`src/rtl/pie_pkg.sv`:
```
// Shared PIE transmitter definitions: FSM states, preamble mode encoding and config validation.
package pie_pkg;

  localparam int PIE_CNT_W = 16;

  localparam logic PIE_MODE_SYNC     = 1'b0;
  localparam logic PIE_MODE_PREAMBLE = 1'b1;

  typedef enum logic [2:0] {
    ST_IDLE,
    ST_DELIM,
    ST_SYNC0,
    ST_RTCAL,
    ST_TRCAL,
    ST_BIT_REQ,
    ST_BIT_SYM
  } pie_state_t;

  // Operands are zero-extended to 32 bits so the sum cannot overflow.
  function automatic logic pie_cfg_ok(input logic [31:0] pw,
                                      input logic [31:0] data0,
                                      input logic [31:0] data1,
                                      input logic [31:0] trcal,
                                      input logic        mode);
    logic [32:0] rtcal;
    rtcal = {1'b0, data0} + {1'b0, data1};
    return (pw != '0) && (pw < data0) && (data0 < data1) &&
           ((mode != PIE_MODE_PREAMBLE) || ({1'b0, trcal} > rtcal));
  endfunction

endpackage

```
`src/rtl/pie_symbol_timer.sv`:
```
// Down-counter for one PIE symbol: high while count >= pw, low for the final pw cycles.
// A zero period is clamped to a single cycle so the counter never wraps.
import pie_pkg::*;

module pie_symbol_timer #(
  parameter int CNT_W = PIE_CNT_W
) (
  input  logic             clk,
  input  logic             rst_n,
  input  logic [CNT_W:0]   period,
  input  logic [CNT_W-1:0] pw,
  input  logic             load,
  output logic             phase,
  output logic             last
);

  localparam logic [CNT_W:0] ONE = (CNT_W+1)'(1);

  logic [CNT_W:0] cnt;

  always_ff @(posedge clk or negedge rst_n) begin
    if (!rst_n) begin
      cnt <= '0;
    end else if (load) begin
      cnt <= (period == '0) ? '0 : period - ONE;
    end else if (cnt != '0) begin
      cnt <= cnt - ONE;
    end
  end

  assign phase = (cnt >= {1'b0, pw});
  assign last  = (cnt == '0);

endmodule

```
`src/rtl/pie_tx.sv`:
```
// PIE reader-to-tag transmitter: delimiter, data-0, RTCAL, optional TRCAL, then one symbol per command bit.
// out_pie falls the cycle after an accepted start; each bit is pulled with a one-cycle in_rdy that doubles as its first high cycle.
import pie_pkg::*;

module pie_tx #(
  parameter int CNT_W     = PIE_CNT_W,
  parameter int DEF_PW    = 200,
  parameter int DEF_DATA0 = 500,
  parameter int DEF_DATA1 = 875,
  parameter int DEF_DELIM = 312,
  parameter int DEF_TRCAL = 4000
) (
  input  logic             clk,
  input  logic             rst_n,
  input  logic [CNT_W-1:0] cfg_pw,
  input  logic [CNT_W-1:0] cfg_data0,
  input  logic [CNT_W-1:0] cfg_data1,
  input  logic [CNT_W-1:0] cfg_delim,
  input  logic [CNT_W-1:0] cfg_trcal,
  input  logic             start,
  input  logic             start_preamble,
  output logic             busy,
  input  logic             in_dat,
  input  logic             in_vld,
  input  logic             in_last,
  output logic             in_rdy,
  output logic             out_pie,
  output logic             done,
  output logic             err
);

  localparam logic [CNT_W:0] ONE = (CNT_W+1)'(1);

  pie_state_t       state, state_nxt;
  logic [CNT_W-1:0] pw_q, data0_q, data1_q, delim_q, trcal_q;
  logic             mode_q;
  logic             last_q;
  logic             done_q, err_q;

  logic             cfg_latch, bit_capture, done_nxt, err_nxt;
  logic             tmr_load, tmr_phase, tmr_last;
  logic [CNT_W:0]   tmr_period;
  logic [CNT_W-1:0] tmr_pw;
  logic [CNT_W:0]   rtcal_period;
  logic             cfg_valid;

  assign rtcal_period = {1'b0, data0_q} + {1'b0, data1_q};
  assign cfg_valid    = pie_cfg_ok(32'(cfg_pw), 32'(cfg_data0), 32'(cfg_data1),
                                   32'(cfg_trcal), start_preamble);

  // The delimiter is an all-low symbol: pw equal to its period.
  assign tmr_pw = (state == ST_DELIM) ? delim_q : pw_q;

  pie_symbol_timer #(.CNT_W(CNT_W)) u_timer (
    .clk    (clk),
    .rst_n  (rst_n),
    .period (tmr_period),
    .pw     (tmr_pw),
    .load   (tmr_load),
    .phase  (tmr_phase),
    .last   (tmr_last)
  );

  always_ff @(posedge clk or negedge rst_n) begin
    if (!rst_n) begin
      state <= ST_IDLE;
    end else begin
      state <= state_nxt;
    end
  end

  always_comb begin
    state_nxt   = state;
    tmr_load    = 1'b0;
    tmr_period  = '0;
    cfg_latch   = 1'b0;
    bit_capture = 1'b0;
    done_nxt    = 1'b0;
    err_nxt     = 1'b0;
    case (state)
      ST_IDLE: begin
        if (start) begin
          if (cfg_valid) begin
            cfg_latch  = 1'b1;
            tmr_load   = 1'b1;
            tmr_period = {1'b0, cfg_delim};
            state_nxt  = ST_DELIM;
          end else begin
            err_nxt = 1'b1;
          end
        end
      end
      ST_DELIM: begin
        if (tmr_last) begin
          tmr_load   = 1'b1;
          tmr_period = {1'b0, data0_q};
          state_nxt  = ST_SYNC0;
        end
      end
      ST_SYNC0: begin
        if (tmr_last) begin
          tmr_load   = 1'b1;
          tmr_period = rtcal_period;
          state_nxt  = ST_RTCAL;
        end
      end
      ST_RTCAL: begin
        if (tmr_last) begin
          if (mode_q == PIE_MODE_PREAMBLE) begin
            tmr_load   = 1'b1;
            tmr_period = {1'b0, trcal_q};
            state_nxt  = ST_TRCAL;
          end else begin
            state_nxt = ST_BIT_REQ;
          end
        end
      end
      ST_TRCAL: begin
        if (tmr_last) begin
          state_nxt = ST_BIT_REQ;
        end
      end
      ST_BIT_REQ: begin
        if (in_vld) begin
          // This request cycle was already the symbol's first high cycle.
          bit_capture = 1'b1;
          tmr_load    = 1'b1;
          tmr_period  = {1'b0, (in_dat ? data1_q : data0_q)} - ONE;
          state_nxt   = ST_BIT_SYM;
        end else begin
          err_nxt   = 1'b1;
          state_nxt = ST_IDLE;
        end
      end
      ST_BIT_SYM: begin
        if (tmr_last) begin
          if (last_q) begin
            done_nxt  = 1'b1;
            state_nxt = ST_IDLE;
          end else begin
            state_nxt = ST_BIT_REQ;
          end
        end
      end
      default: state_nxt = ST_IDLE;
    endcase
  end

  always_ff @(posedge clk or negedge rst_n) begin
    if (!rst_n) begin
      pw_q    <= CNT_W'(DEF_PW);
      data0_q <= CNT_W'(DEF_DATA0);
      data1_q <= CNT_W'(DEF_DATA1);
      delim_q <= CNT_W'(DEF_DELIM);
      trcal_q <= CNT_W'(DEF_TRCAL);
      mode_q  <= PIE_MODE_SYNC;
      last_q  <= 1'b0;
      done_q  <= 1'b0;
      err_q   <= 1'b0;
    end else begin
      if (cfg_latch) begin
        pw_q    <= cfg_pw;
        data0_q <= cfg_data0;
        data1_q <= cfg_data1;
        delim_q <= cfg_delim;
        trcal_q <= cfg_trcal;
        mode_q  <= start_preamble;
      end
      if (bit_capture) begin
        last_q <= in_last;
      end
      done_q <= done_nxt;
      err_q  <= err_nxt;
    end
  end

  assign busy    = (state != ST_IDLE);
  assign in_rdy  = (state == ST_BIT_REQ);
  assign out_pie = (state == ST_IDLE || state == ST_BIT_REQ) ? 1'b1 : tmr_phase;
  assign done    = done_q;
  assign err     = err_q;

endmodule

```
`config.mk`:
```
export PLATFORM = asap7
export DESIGN_NAME = pie_tx
export DESIGN_NICKNAME = d
export VERILOG_FILES = /design/src/rtl/pie_pkg.sv /design/src/rtl/pie_symbol_timer.sv /design/src/rtl/pie_tx.sv
export SDC_FILE = /design/constraint.sdc
export NUM_CORES = 1
export LEC_CHECK = 0
export BUFFER_PORTS_ARGS = -buffer_cell BUFx2_ASAP7_75t_R
export CORE_MARGIN = 1.2
export CORE_UTILIZATION = 50
export CORNER = TC
export DETAILED_ROUTE_END_ITERATION = 8
export GPL_ROUTABILITY_DRIVEN = 0
export GPL_TIMING_DRIVEN = 0
export PLACE_DENSITY_LB_ADDON = 0.2
export SETUP_SLACK_MARGIN = 30.0
export SLEW_MARGIN = 20
export SYNTH_ARGS = -nofsm -noshare
export SYNTH_HDL_FRONTEND = slang
export SYNTH_SLANG_ARGS = --single-unit
```
`constraint.sdc`:
```
# times in ps, capacitances in fF
create_clock -name clk -period 872 [get_ports clk]
set_input_delay 87.2 -clock clk [delete_from_list [all_inputs] [get_ports clk]]
set_output_delay 87.2 -clock clk [all_outputs]
set_load 5 [all_outputs]
```
== After elaboration in Yosys (flattened, before gate mapping) ==
Cells that the tools add are included.

* Register bits: 104
* Output and inout port bits: 5
* Logic and storage cells: 89

* Add/sub/neg operators: 5
* Multiplexer cells: 41
* Reduce and logical (&&, ||, !) cells: 14
* Equal/unequal tests: 13
* Bitwise gates (word level): 1
* Order comparisons: 4

{| class="wikitable"
|+ Operators with widths
! cell !! number
|-
| $mux 16 || 7
|-
| $mux 17 || 5
|-
| $pmux 17 s5 || 1
|-
| $add 16x16->17 || 2
|-
| $logic_not 17->1 || 2
|-
| $sub 17x1->17 const B || 2
|-
| $lt 16x16->1 || 2
|-
| $mux 3 || 9
|-
| $pmux 3 s7 || 1
|-
| $ge 17x16->1 || 1
|-
| $gt 16x17->1 || 1
|-
| $reduce_bool 17->1 || 1
|-
| $sub 16x1->17 const B || 1
|-
| $mux 1 || 16
|-
| $reduce_bool 16->1 || 1
|-
| $ne 2x2->1 const B || 7
|-
| $eq 3x3->1 const B || 3
|-
| $reduce_and 7->1 || 1
|-
| $eq 3x2->1 const B || 2
|-
| $pmux 1 s4 || 1
|-
| $eq 3x1->1 const B || 1
|-
| $logic_and 1x1->1 || 3
|-
| $logic_not 3->1 || 1
|-
| $reduce_bool 3->1 || 1
|-
| other kinds (5) || 6
|}

== Longest topological paths before layout ==
Gate-level depths: netlist of the first run.

* Depth after elaboration: 10
* Depth in mapped cells: 25
* Gate-level depth less buffers: 22

== Hierarchy ==
Synthesis of the first run repeated with hierarchy kept, for this count alone.

* Cells, all modules: 1090
* Area, all modules: 144.998 µm²

{| class="wikitable"
|+ Modules (own cells, without submodules)
! module !! cells an instance !! area an instance (µm²) !! times used
|-
| pie_tx || 923 || 120.752 || 1
|-
| pie_symbol_timer || 167 || 24.247 || 1
|}

== Worst setup path after synthesis of the first run ==
OpenSTA, ideal clock, no wires.

* Path kind: register -> register
* From: register data1_q[0]
* To: register u_timer.cnt[5]
* Slack: 190.3 ps
* Path buffers: 2
* Library setup time: 7.8 ps
* Cell stages (with the launch flop): 24
* Clock period less this slack: 681.7 ps
* Data arrival time: 673.9 ps
* Cell sequence: DFFASRHQNx1 -> BUFx2 -> NOR2x1 -> FAx1 -> MAJx2 -> MAJx2 -> INVx1 -> FAx1 -> INVx1 -> FAx1 -> MAJx2 -> OA221x2 -> OA222x2 -> OA22x2 -> MAJx2 -> MAJx2 -> XNOR2x2 -> OAI21x1 -> AO31x2 -> OR4x1 -> OR3x1 -> BUFx6f -> AO22x2 -> AND2x4

* Word-level cells in the longest chain between the ends: 7
* Elaborated cells on any way between the ends: 10

{| class="wikitable"
|+ Ends and longest elaborated chain
! what !! RTL line !! text
|-
| start: declaration || pie_tx.sv:35 || <nowiki>logic [CNT_W-1:0] pw_q, data0_q, data1_q, delim_q, trcal_q;</nowiki>
|-
| start signal: assignment || pie_tx.sv:153 || <nowiki>data1_q <= CNT_W'(DEF_DATA1);</nowiki>
|-
| start signal: assignment || pie_tx.sv:164 || <nowiki>data1_q <= cfg_data1;</nowiki>
|-
| $mux 16 || pie_tx.sv:128 || <nowiki>tmr_period = {1'b0, (in_dat ? data1_q : data0_q)} - ONE;</nowiki>
|-
| $sub 16x1->17 || pie_tx.sv:128 ||
|-
| $mux 17 || pie_tx.sv:124 || <nowiki>if (in_vld) begin</nowiki>
|-
| $pmux 17 s5 (*) || pie_tx.sv:80 || <nowiki>case (state)</nowiki>
|-
| $sub 17x1->17 or $logic_not 17->1 (tied branches) || pie_symbol_timer.sv:25 || <nowiki>cnt <= (period == '0) ? '0 : period - ONE;</nowiki>
|-
| $mux 17 (*) || pie_symbol_timer.sv:25 ||
|-
| $mux 17 (*) || pie_symbol_timer.sv:24 || <nowiki>end else if (load) begin</nowiki>
|-
| end signal: assignment || pie_symbol_timer.sv:25 ||
|-
| end signal: assignment || pie_symbol_timer.sv:27 || <nowiki>cnt <= cnt - ONE;</nowiki>
|-
| end: declaration || pie_symbol_timer.sv:19 || <nowiki>logic [CNT_W:0] cnt;</nowiki>
|}

Mark *: on every way between the ends. The rest lies on a longest branch, timed or not.
A chain may end at the register's enable or synchronous reset.

== Final worst setup path of the first run ==
* From: register data1_q[0]
* To: register u_timer.cnt[8]

Same word-level chain as after synthesis.

==> metrics.txt, run 1 <==
M2 wire length 1350 um; Post-CTS Resized 0; Pre-antenna DRT Iters 4; hold-fix buffers at CTS 0; Hold Crit Class in2async; DIE HEIGHT around 19 um; CTS buffer count 9; fraction of layout cells with a size suffix above 1 around two fifths; Seq/Total Area, Yosys between 20% and 30%; WL/cell 2.58 um; CTS tree built; # IOs 92; CP max stage delay approximately 59 ps; number of global-route vias before repair around 10,000; max-cap violation count 0; Max Transition Viols Final 0; I/O Buffers 86; Worst path slowest cell DFFASRHQNx1; final non-filler cell total between 1,000 and 1,500; Vias 11,500; critical path peak fanout 10; Design Power about 800 uW; Synth Register Bits between 100 and 150; power density cells ~4900 nW/um^2; Cells after DPL ~1,400; peak supply drop approximately 0.0016 V; core box area 284 sq um; CTS root buf BUFx4; kind of cell adding the most delay to the critical path adder cells; antenna cell count 0; DR top layer M5; Slew Limit Headroom 67.0%; LEAKAGE roughly 0.13 uW; setup TNS 0 ps; asr flop ratio synth 100%; gr usage total 11.6%; worst skew pair latency roughly 70 ps; final wirelength around 3700 um; Starting Density between 50% and 60%; Avg Vias per Cell 8.06; Post-Syn Instances roughly 1,100; Initial DRC Count around 360; die width 19.4 um; Yosys warnings 1; Post-CTS Setup Bufs 0; FP Rows 62; FF-to-FF path depth 25; area delta synth->final 12.2%; crit path time final just over 700 ps; Worst Setup End Kind flop; fmax about 1400 MHz; syn avg cell area roughly 0.13 sq um; synthesized area 145 sq um; Stages on worst setup path 25; htree depth 3; R2R Setup Slk 146 ps; ANT nets after route 0; WP data arrival between 700 and 800 ps; kind of critical path reg2reg; GR Overflow Total 0; Final Setup Violations 0; Startpoint Class flop; M4 WL post-DR ~350 um; CP bufs+invs 6; Tcrit/Tclk final between 80% and 90%; most common cell after layout, fill and taps aside BUFx2; Clock Pin Slew Worst Setup and Hold Paths ~33 ps; Fin Clk Skew 6.46 ps; commonest cells after routing, fill and taps aside BUFx2 (141), DFFASRHQNx1 (104), TIEHIx1 (104); WL M3 1870 um; DRC Markers 0; Tightest Pin Transition 106 ps; Final Hold Vio Count 0; DP HPWL ~3000 um; Layout Nets between 1,000 and 1,500; clk buf depth 2; largest net degree at the start of global routing 46; outcome finished, final reports clean; Post-synth top flop DFFASRHQNx1; global-route wire length before repair roughly 5600 um; critical path required time roughly 940 ps; RSZ-0062 raised after global routing false; die area 378 sq um; Yosys cell types 49; CTS Sinks 104
[cell families (layout without fill, tap and decap cells)]
family                   Yosys count  in the layout  synth area share, %
XOR/XNOR                          89             89                 9.85
buffers and inverters            119            223                 5.13
adder cells (fa/ha/maj)           41             41                 3.96
AND/OR/NAND/NOR                  364            364                 23.4
flip-flops                       104            104                 27.2
other                              1            104               0.0301
AO/OA/AOI/OAI                    375            375                 30.5
[sequential cells by signal, summed over array words and instances, names as in the netlist]
register,flops
state,3
u_timer.cnt,17
mode_q,1
trcal_q,16
done,1
data1_q,16
delim_q,16
last_q,1
err,1
data0_q,16
pw_q,16
[routing by layer]
metal	global-route usage (%)	vias up
M1	-	4211
M2	27.3	6442
M3	24.1	746
M4	1.93	78
M7	0	-
M6	0	0
M5	2.74	0
[synth_stat cells, types with 8 or more instances]
cell type,number,area (sq um)
INVx1,57,2.49
AO31x2,9,2.10
XNOR2x2,60,9.62
OA211x2,21,2.45
XOR2x2,28,4.49
OAI21x1,27,3.15
NOR2x1,60,5.25
AO22x1,17,2.23
AND3x1,40,3.50
OR4x1,10,1.02
AND4x1,25,2.55
AO21x1,103,9.01
OR2x2,33,2.89
NAND2x1,74,6.47
AOI22x1,8,1.17
OAI22x1,8,1.17
MAJx2,36,4.72
BUFx2,56,4.08
AO32x1,13,1.52
AOI211x1,9,1.57
OA22x2,15,2.19
AND2x2,74,6.47
DFFASRHQNx1,104,39.4
OR3x1,21,1.84
AOI21x1,39,4.55
OA21x2,73,7.45
[power by group]
group          leakage [uW]  switching, uW  internal, uW
Sequential           0.0198           55.8           212
Combinational         0.109            203           236
Clock               0.00225           55.7          28.1
[stage by stage]
step                utilization, %  hold slack, ps  instance area, sq um  setup slack (ps)
global placement              56.2            56.5                   159               153
CTS                           57.4            22.6                   163               145
global route                  57.4            20.0                   163               126
finish                        57.4            24.2                   163               146
floorplan                        -            54.4                   150               190
detailed placement            56.5            57.0                   160               149
[cell type report]
class / instances / area, sq um
fillers: 1630 / 121
plain buffers: 62 / 4.96
clock buffers: 10 / 1.09
clock inverters: 6 / 1.31
multi-input cells: 869 / 98.2
flip-flops and latches: 104 / 39.4
tie cells: 104 / 4.55
well taps: 124 / 3.62
repair buffers: 88 / 7.17
inverters: 57 / 2.49
[path summary, 6_finish.rpt]
kind / start / to
worst max-delay path: data1_q[0] / u_timer.cnt[8]
worst min-delay path: rst_n / trcal_q[4]
worst max register to register: data1_q[0] / u_timer.cnt[8]
worst min register to register: delim_q[10] / delim_q[10]
max in group asynchronous: rst_n / delim_q[8]
min in group clk: in_last / last_q
No activity file was read; power rests on OpenSTA's default activity.
==> inputs of run 2 (changes only) <==
- clock period: 872 -> 710 ps (I/O delays scaled with it)
==> run 2 against run 1 <==
  * Register-to-register slack worse by 140 ps
  * Global-route usage barely moved
  * Count of clock-buffer cells in the layout down 1
==> metrics.txt, run 2 (same netlist as run 1, synthesis figures left out) <==
Worst path slowest cell DFFASRHQNx1; Starting Density roughly 51%; htree depth 3; DP HPWL slightly below 3000 um; ANT nets after route 0; DIE HEIGHT slightly below 20 um; global-route wire length before repair 5600 um; critical path peak fanout 5; min-delay src in_last; worst skew pair latency between 70 and 80 ps; fmax between 1000 and 1500 MHz; Hold Slack roughly 15 ps; die width between 15 and 20 um; Slew Limit Headroom 67.1%; worst reg2reg path startpoint data1_q[0]; core box area between 200 and 300 sq um; gr usage total about 12%; Clock Pin Slew Worst Setup and Hold Paths around 37 ps; clk buf depth 2; kind of critical path reg2reg; number of global-route vias before repair 10,300; WP data arrival between 700 and 800 ps; most common cell after layout, fill and taps aside BUFx2; die area approximately 380 sq um; clock network power share a little over a tenth; Initial DRC Count 282; Hold Crit Depth 2; GR Overflow Total 0; Vias approximately 12,000; peak supply drop approximately 0.0019 V; Gate power share between 50% and 60%; Pre-antenna DRT Iters 4; R2R Setup Slk slightly below 9 ps; LEAKAGE roughly 0.13 uW; final wirelength 3720 um; Hold Crit Class in2reg; commonest cells after routing, fill and taps aside BUFx2 (139), DFFASRHQNx1 (104), TIEHIx1 (104); CTS Sinks about 100; Net Switching about 400 uW; Tightest Pin Transition between 100 and 150 ps; Final Setup Violations 0; DRC Markers 0; FF-to-FF path depth 25; Avg Vias per Cell about 8.1; RSZ-0062 raised after global routing true; outcome finished, final reports clean; CTS buffer count 9; max-cap violation count 0; crit path time final 701 ps; Tcrit/Tclk final 98.8%; reg2reg end u_timer.cnt[3]; I/O Buffers 86; setup TNS 0 ps; Hold EP last_q; fraction of layout cells with a size suffix above 1 42.8%; Area after DPL roughly 160 sq um; Final Hold Vio Count 0; # IOs between 90 and 100; CP max stage delay approximately 66 ps; Sequential Power Share about a third; largest net degree at the start of global routing 40; Worst Setup End Kind flop; switching part of the total between 40% and 50%; largest reg by FF count u_timer.cnt; critical path required time about 780 ps; Fin Clk Skew 7.57 ps; fin area around 160 sq um; CP bufs+invs 6; WL/cell between 2 and 3 um; internal power 593 uW; CTS root buf BUFx4; FP Rows 62; area delta synth->final 13.5%; max reg flops 17; antenna cell count 0; Layout Nets 1,402; Max Transition Viols Final 0; Startpoint Class flop; CTS tree built; kind of cell adding the most delay to the critical path adder cells; power density cells about 6000 nW/um^2
==> run 2: cell types whose count changed in the layout (fill, tap and decap cells not counted), sizes merged <==
| cell | change |
|---|---|
| BUF | +14 |
| CKINVDC | +1 |
==> run 2: how the worst max path moves through the flow <==
| stage | start | endpoint | depth (start not counted) |
|---|---|---|---|
| floorplan | data1_q[0] | u_timer.cnt[5] | 25 |
| global placement | data1_q[0] | u_timer.cnt[8] | 25 |
| detailed placement | data1_q[0] | u_timer.cnt[8] | 25 |
| CTS | data0_q[0] | u_timer.cnt[3] | 23 |
| global route | data1_q[0] | u_timer.cnt[3] | 25 |
| finish | data1_q[0] | u_timer.cnt[3] | 25 |
==> run 2: worst register-to-register path, stage by stage (launching register included) <==
cell and delay, ps:
DFFASRHQNx1 66, BUFx6f 21, NOR2x2 11, FAx1 34, MAJx2 34, MAJx2 25, INVx2 8, FAx1 29
INVx1 22, FAx1 34, MAJx2 34, OA221x2 25, OA222x2 34, OA22x2 26, XNOR2x2 39, NAND2x1 11
AO21x1 20, OA211x2 28, INVx1 9, AO21x1 25, OR3x1 30, BUFx3 23, OR3x1 41, BUFx6f 25
AO22x2 26, AND2x4 18
==> run 2: power groups by stage <==
| stage | sequential (uW) | clock, uW | combinational, uW |
|---|---|---|---|
| 6_report | 329 | 104 | 555 |
| 5_1_grt | 333 | 109 | 578 |
| 4_1_cts | 327 | 105 | 550 |
| 3_5_place_dp | 334 | 0 | 538 |
| 3_3_place_gp | 334 | 0 | 531 |
| 2_1_floorplan | 318 | 0 | 474 |
==> run 2: cell type report <==
| cell class | instances | area, sq um |
|---|---|---|
| tap | 124 | 3.62 |
| clock buffer | 9 | 0.919 |
| fill | 1585 | 119 |
| sequential | 104 | 39.4 |
| tie | 104 | 4.55 |
| clock inverter | 7 | 1.69 |
| buffer | 62 | 5.18 |
| multi-input combinational | 869 | 98.3 |
| timing repair buffer | 103 | 8.47 |
| inverter | 57 | 2.51 |
==> run 2: through the flow <==
stage	instances	power, uW	setup slack (ps)	util [%]
2_1_floorplan	1196	792	31.7	-
3_3_place_gp	1406	865	-4.26	56.2
3_5_place_dp	1408	872	-9.23	56.5
4_1_cts	1435	982	9.16	57.8
5_1_grt	1439	1020	-5.22	58.0
6_report	1439	989	8.82	58.0
==> run 2: what timing repair did <==
action / CTS / global route
hold endpoints to repair: 0 / 2
pin swaps: 22 / 13
hold buffers: 0 / 1
gates cloned: 1 / 0
gates resized for setup: 5 / 2
setup endpoints to repair: 17 / 17
setup buffers: 10 / 3
==> run 2: layer usage <==
metal / track usage, % / wire length [um] / vias to the layer above / part of all wire (%)
M7: 0 / 0 / - / 0
M6: 0 / 2 / 0 / 0.054
M5: 2.76 / 119 / 2 / 3.2
M2: 27.1 / 1380 / 6629 / 37
M4: 1.66 / 342 / 82 / 9.2
M3: 24.3 / 1880 / 743 / 50
M1: - / - / 4242 / -
==> inputs of run 3 (changes only) <==
- ABC_AREA: unset -> 1
- SETUP_SLACK_MARGIN: 30.0 -> unset
==> run 3 against run 2 <==
  * Clock skew fell by 2.5 ps
  * Cell count rose by 14%
  * Critical endpoint is now u_timer.cnt[13]
  * Sequential cell count did not move
  * Fmax rose by 3.6%
  * Die area rose by 3.9%
  * Largest cell class unchanged
  * Non-clock buffer count fell by 24
  * Via count fell by 5.0%
==> metrics.txt, run 3 <==
# IOs 92; critical path required time between 700 and 800 ps; Multi-input gate area about 100 sq um; final wirelength 3240 um; area delta synth->final 12.2%; Fin Clk Skew 5.06 ps; largest net degree at the start of global routing 43; Starting Density approximately half; FF/Latch Area 39.4 sq um; Pre-antenna DRT Iters 4; hold-fix buffers at CTS 0; Clock Pin Slew Worst Setup and Hold Paths just under 30 ps; most common cell after layout, fill and taps aside INVx1; fmax 1480 MHz; outcome finished, final reports clean; Max Transition Viols Final 0; Layout fillers approximately 1,700; commonest cells after routing, fill and taps aside INVx1 (216), NOR2x1 (205), AO21x1 (155); Startpoint Class flop; asr flop ratio synth 100%; synthesized area approximately 150 sq um; Yosys warnings 1; worst reg2reg path startpoint u_timer.cnt[1]; max-cap violation count 0; CTS tree built; RSZ-0062 raised after global routing false; Stages on worst setup path 23; Seq/Total Area, Yosys between 20% and 30%; global-route wire length before repair between 5000 and 6000 um; antenna cell count 0; Hold Crit Class in2async; Hold Slack about 11 ps; pre-CTS WS -48.5 ps; I/O Buffers 79; max reg flops 17; Layout Nets between 1,500 and 2,000; CP bufs+invs 2; LEAKAGE ~0.15 uW; Synth Register Bits 104; DP HPWL approximately 2800 um; post-route setup slack roughly 33 ps; Final Hold Vio Count 0; Worst path slowest cell DFFASRHQNx1; crit path from u_timer.cnt[1]; Slew Limit Headroom 65.9%; WL/cell 1.98 um; core box area slightly below 300 sq um; GR peak layer M2; die width between 15 and 20 um; GR Overflow Total 0; CTS root buf BUFx4; die area 392 sq um; cells along the critical path NAND2x1, NOR2x1, NAND2x1, NOR2x1, NAND2x1, NOR2x1, AND3x1, NAND3x2, NOR3x2, NAND3x2, NOR3x2, NAND2x2, BUFx4f, OAI22x1, NOR2x1, OAI21x1, NOR2x1, NAND2x1, NOR3x2, BUFx3, AND2x2, OAI21x1, AOI21x1; CP most frequent cell NOR2x1; Tcrit/Tclk final a little over nine tenths; ANT nets after route 0; fraction of layout cells with a size suffix above 1 between 20% and 30%; WL M3 1690 um; dominant cell type by area after synthesis DFFASRHQNx1; reg2reg end u_timer.cnt[13]; WP data arrival about 730 ps; syn avg cell area approximately 0.12 sq um; DIE HEIGHT around 20 um; htree depth 3; Post-Syn Instances 1,298; power density cells about 2000 nW/um^2; clk buf depth 2; Design Power 337 uW; critical path peak fanout 10; top cells by count, synth INVx1 (217), NOR2x1 (205), AO21x1 (155); Global Route M2 Usage 23.1%; gr usage total between 10% and 20%; Worst Setup End Kind flop; grt M3 use 22.3%; Avg Vias per Cell just under 7; M4 track demand over resource under 10%; Post-synth top flop DFFASRHQNx1; Final Setup Violations 0; CP max stage delay between 70 and 80 ps; worst skew pair latency 69 ps; number of global-route vias before repair 10,300; DRC Markers 0; Initial DRC Count ~180; R2R Setup Slk roughly 33 ps; top-count cell post-synth INVx1; kind of critical path reg2reg; Yosys cell types 45; kind of cell adding the most delay to the critical path simple AND/OR/NAND/NOR gates; Vias about 11,000; largest reg by FF count u_timer.cnt; Tightest Pin Transition roughly 110 ps; CTS buffer count 9; M2 wire length about 1200 um; Area contributors post-synth DFFASRHQNx1 (26%), NOR2x1 (12%), AO21x1 (8.9%); fin util 57.7%; M4 WL post-DR roughly 260 um; crit path time final 677 ps; FP Rows between 60 and 70; peak supply drop approximately 0.00084 V; Synth top area share between 20% and 30%; Worst Setup EP u_timer.cnt[13]; CTS Sinks 104; FF-to-FF path depth 23
run 3: cell types whose count changed after synthesis, sizes merged, moves of 24 or more:
cell,previous run,this run
INV,57,224
NOR2,60,214
OAI21,27,82
NAND2,74,127
AO21,105,155
OA21,73,34
AND2,79,41
XNOR2,60,22
MAJ,36,11
OR2,33,9
run 3: layout make-up:
type | instances | share of cell area, %
clock inverters | 2 | 0.231
plain buffers | 46 | 2.40
clock buffers | 14 | 1.09
flip-flops and latches | 104 | 23.2
multi-input cells | 923 | 57.8
tie cells | 104 | 2.67
inverters | 224 | 5.84
repair buffers | 95 | 4.64
well taps | 126 | 2.16
run 3: cells by family after synthesis:
group,after synthesis,synth area share (%)
other,1,0.0289
XOR/XNOR,63,6.67
adder cells (fa/ha/maj),16,1.63
buffers and inverters,270,9.20
flip-flops,104,26.0
AO/OA/AOI/OAI,380,26.8
AND/OR/NAND/NOR,464,29.7
run 3: worst min-delay path by stage:
stage	depth (start not counted)	slack, ps	to	start
2_1_floorplan	0	44	data0_q[2]	rst_n
3_3_place_gp	1	57	delim_q[14]	delim_q[14]
3_5_place_dp	1	59	delim_q[14]	delim_q[14]
4_1_cts	1	9	data1_q[14]	rst_n
5_1_grt	1	7	data0_q[14]	rst_n
6_report	1	11	data1_q[14]	rst_n
run 3: where the power goes:
part	total, uW	switching, uW	internal (uW)
Combinational	117	72.4	44.8
Sequential	112	0	112
Clock	108	57.2	50.4
Total	337	130	207
run 3: timing repair:
action                     4_1_cts  5_1_grt
setup endpoints to repair        0       15
setup buffers                    0       14
resized for setup                0        4
run 3: stage by stage:
stage	cell area (sq um)	TNS, ps	instances
after global placement	165	-554	1606
after floorplan	156	0	1401
final	170	0	1638
after global routing	170	0	1638
after detailed placement	166	-638	1608
after CTS	169	0	1624
run 3: worst reg2reg max path: stages, from the launching register on:
cell	delay (ps)
DFFASRHQNx1	79
NAND2x1	35
NOR2x1	24
NAND2x1	26
NOR2x1	21
NAND2x1	22
NOR2x1	25
AND3x1	34
NAND3x2	33
NOR3x2	26
NAND3x2	29
NOR3x2	35
NAND2x2	38
BUFx4f	33
OAI22x1	20
NOR2x1	18
OAI21x1	22
NOR2x1	19
NAND2x1	17
NOR3x2	30
BUFx3	29
AND2x2	21
OAI21x1	10
AOI21x1	13
run 3: per-layer routing:
| layer | up-vias | part of all wire (%) |
|---|---|---|
| M1 | 4460 | - |
| M2 | 6064 | 37 |
| M3 | 517 | 52 |
| M4 | 68 | 8.0 |
| M5 | 0 | 2.7 |
| M6 | 0 | 0 |
| M7 | - | 0 |
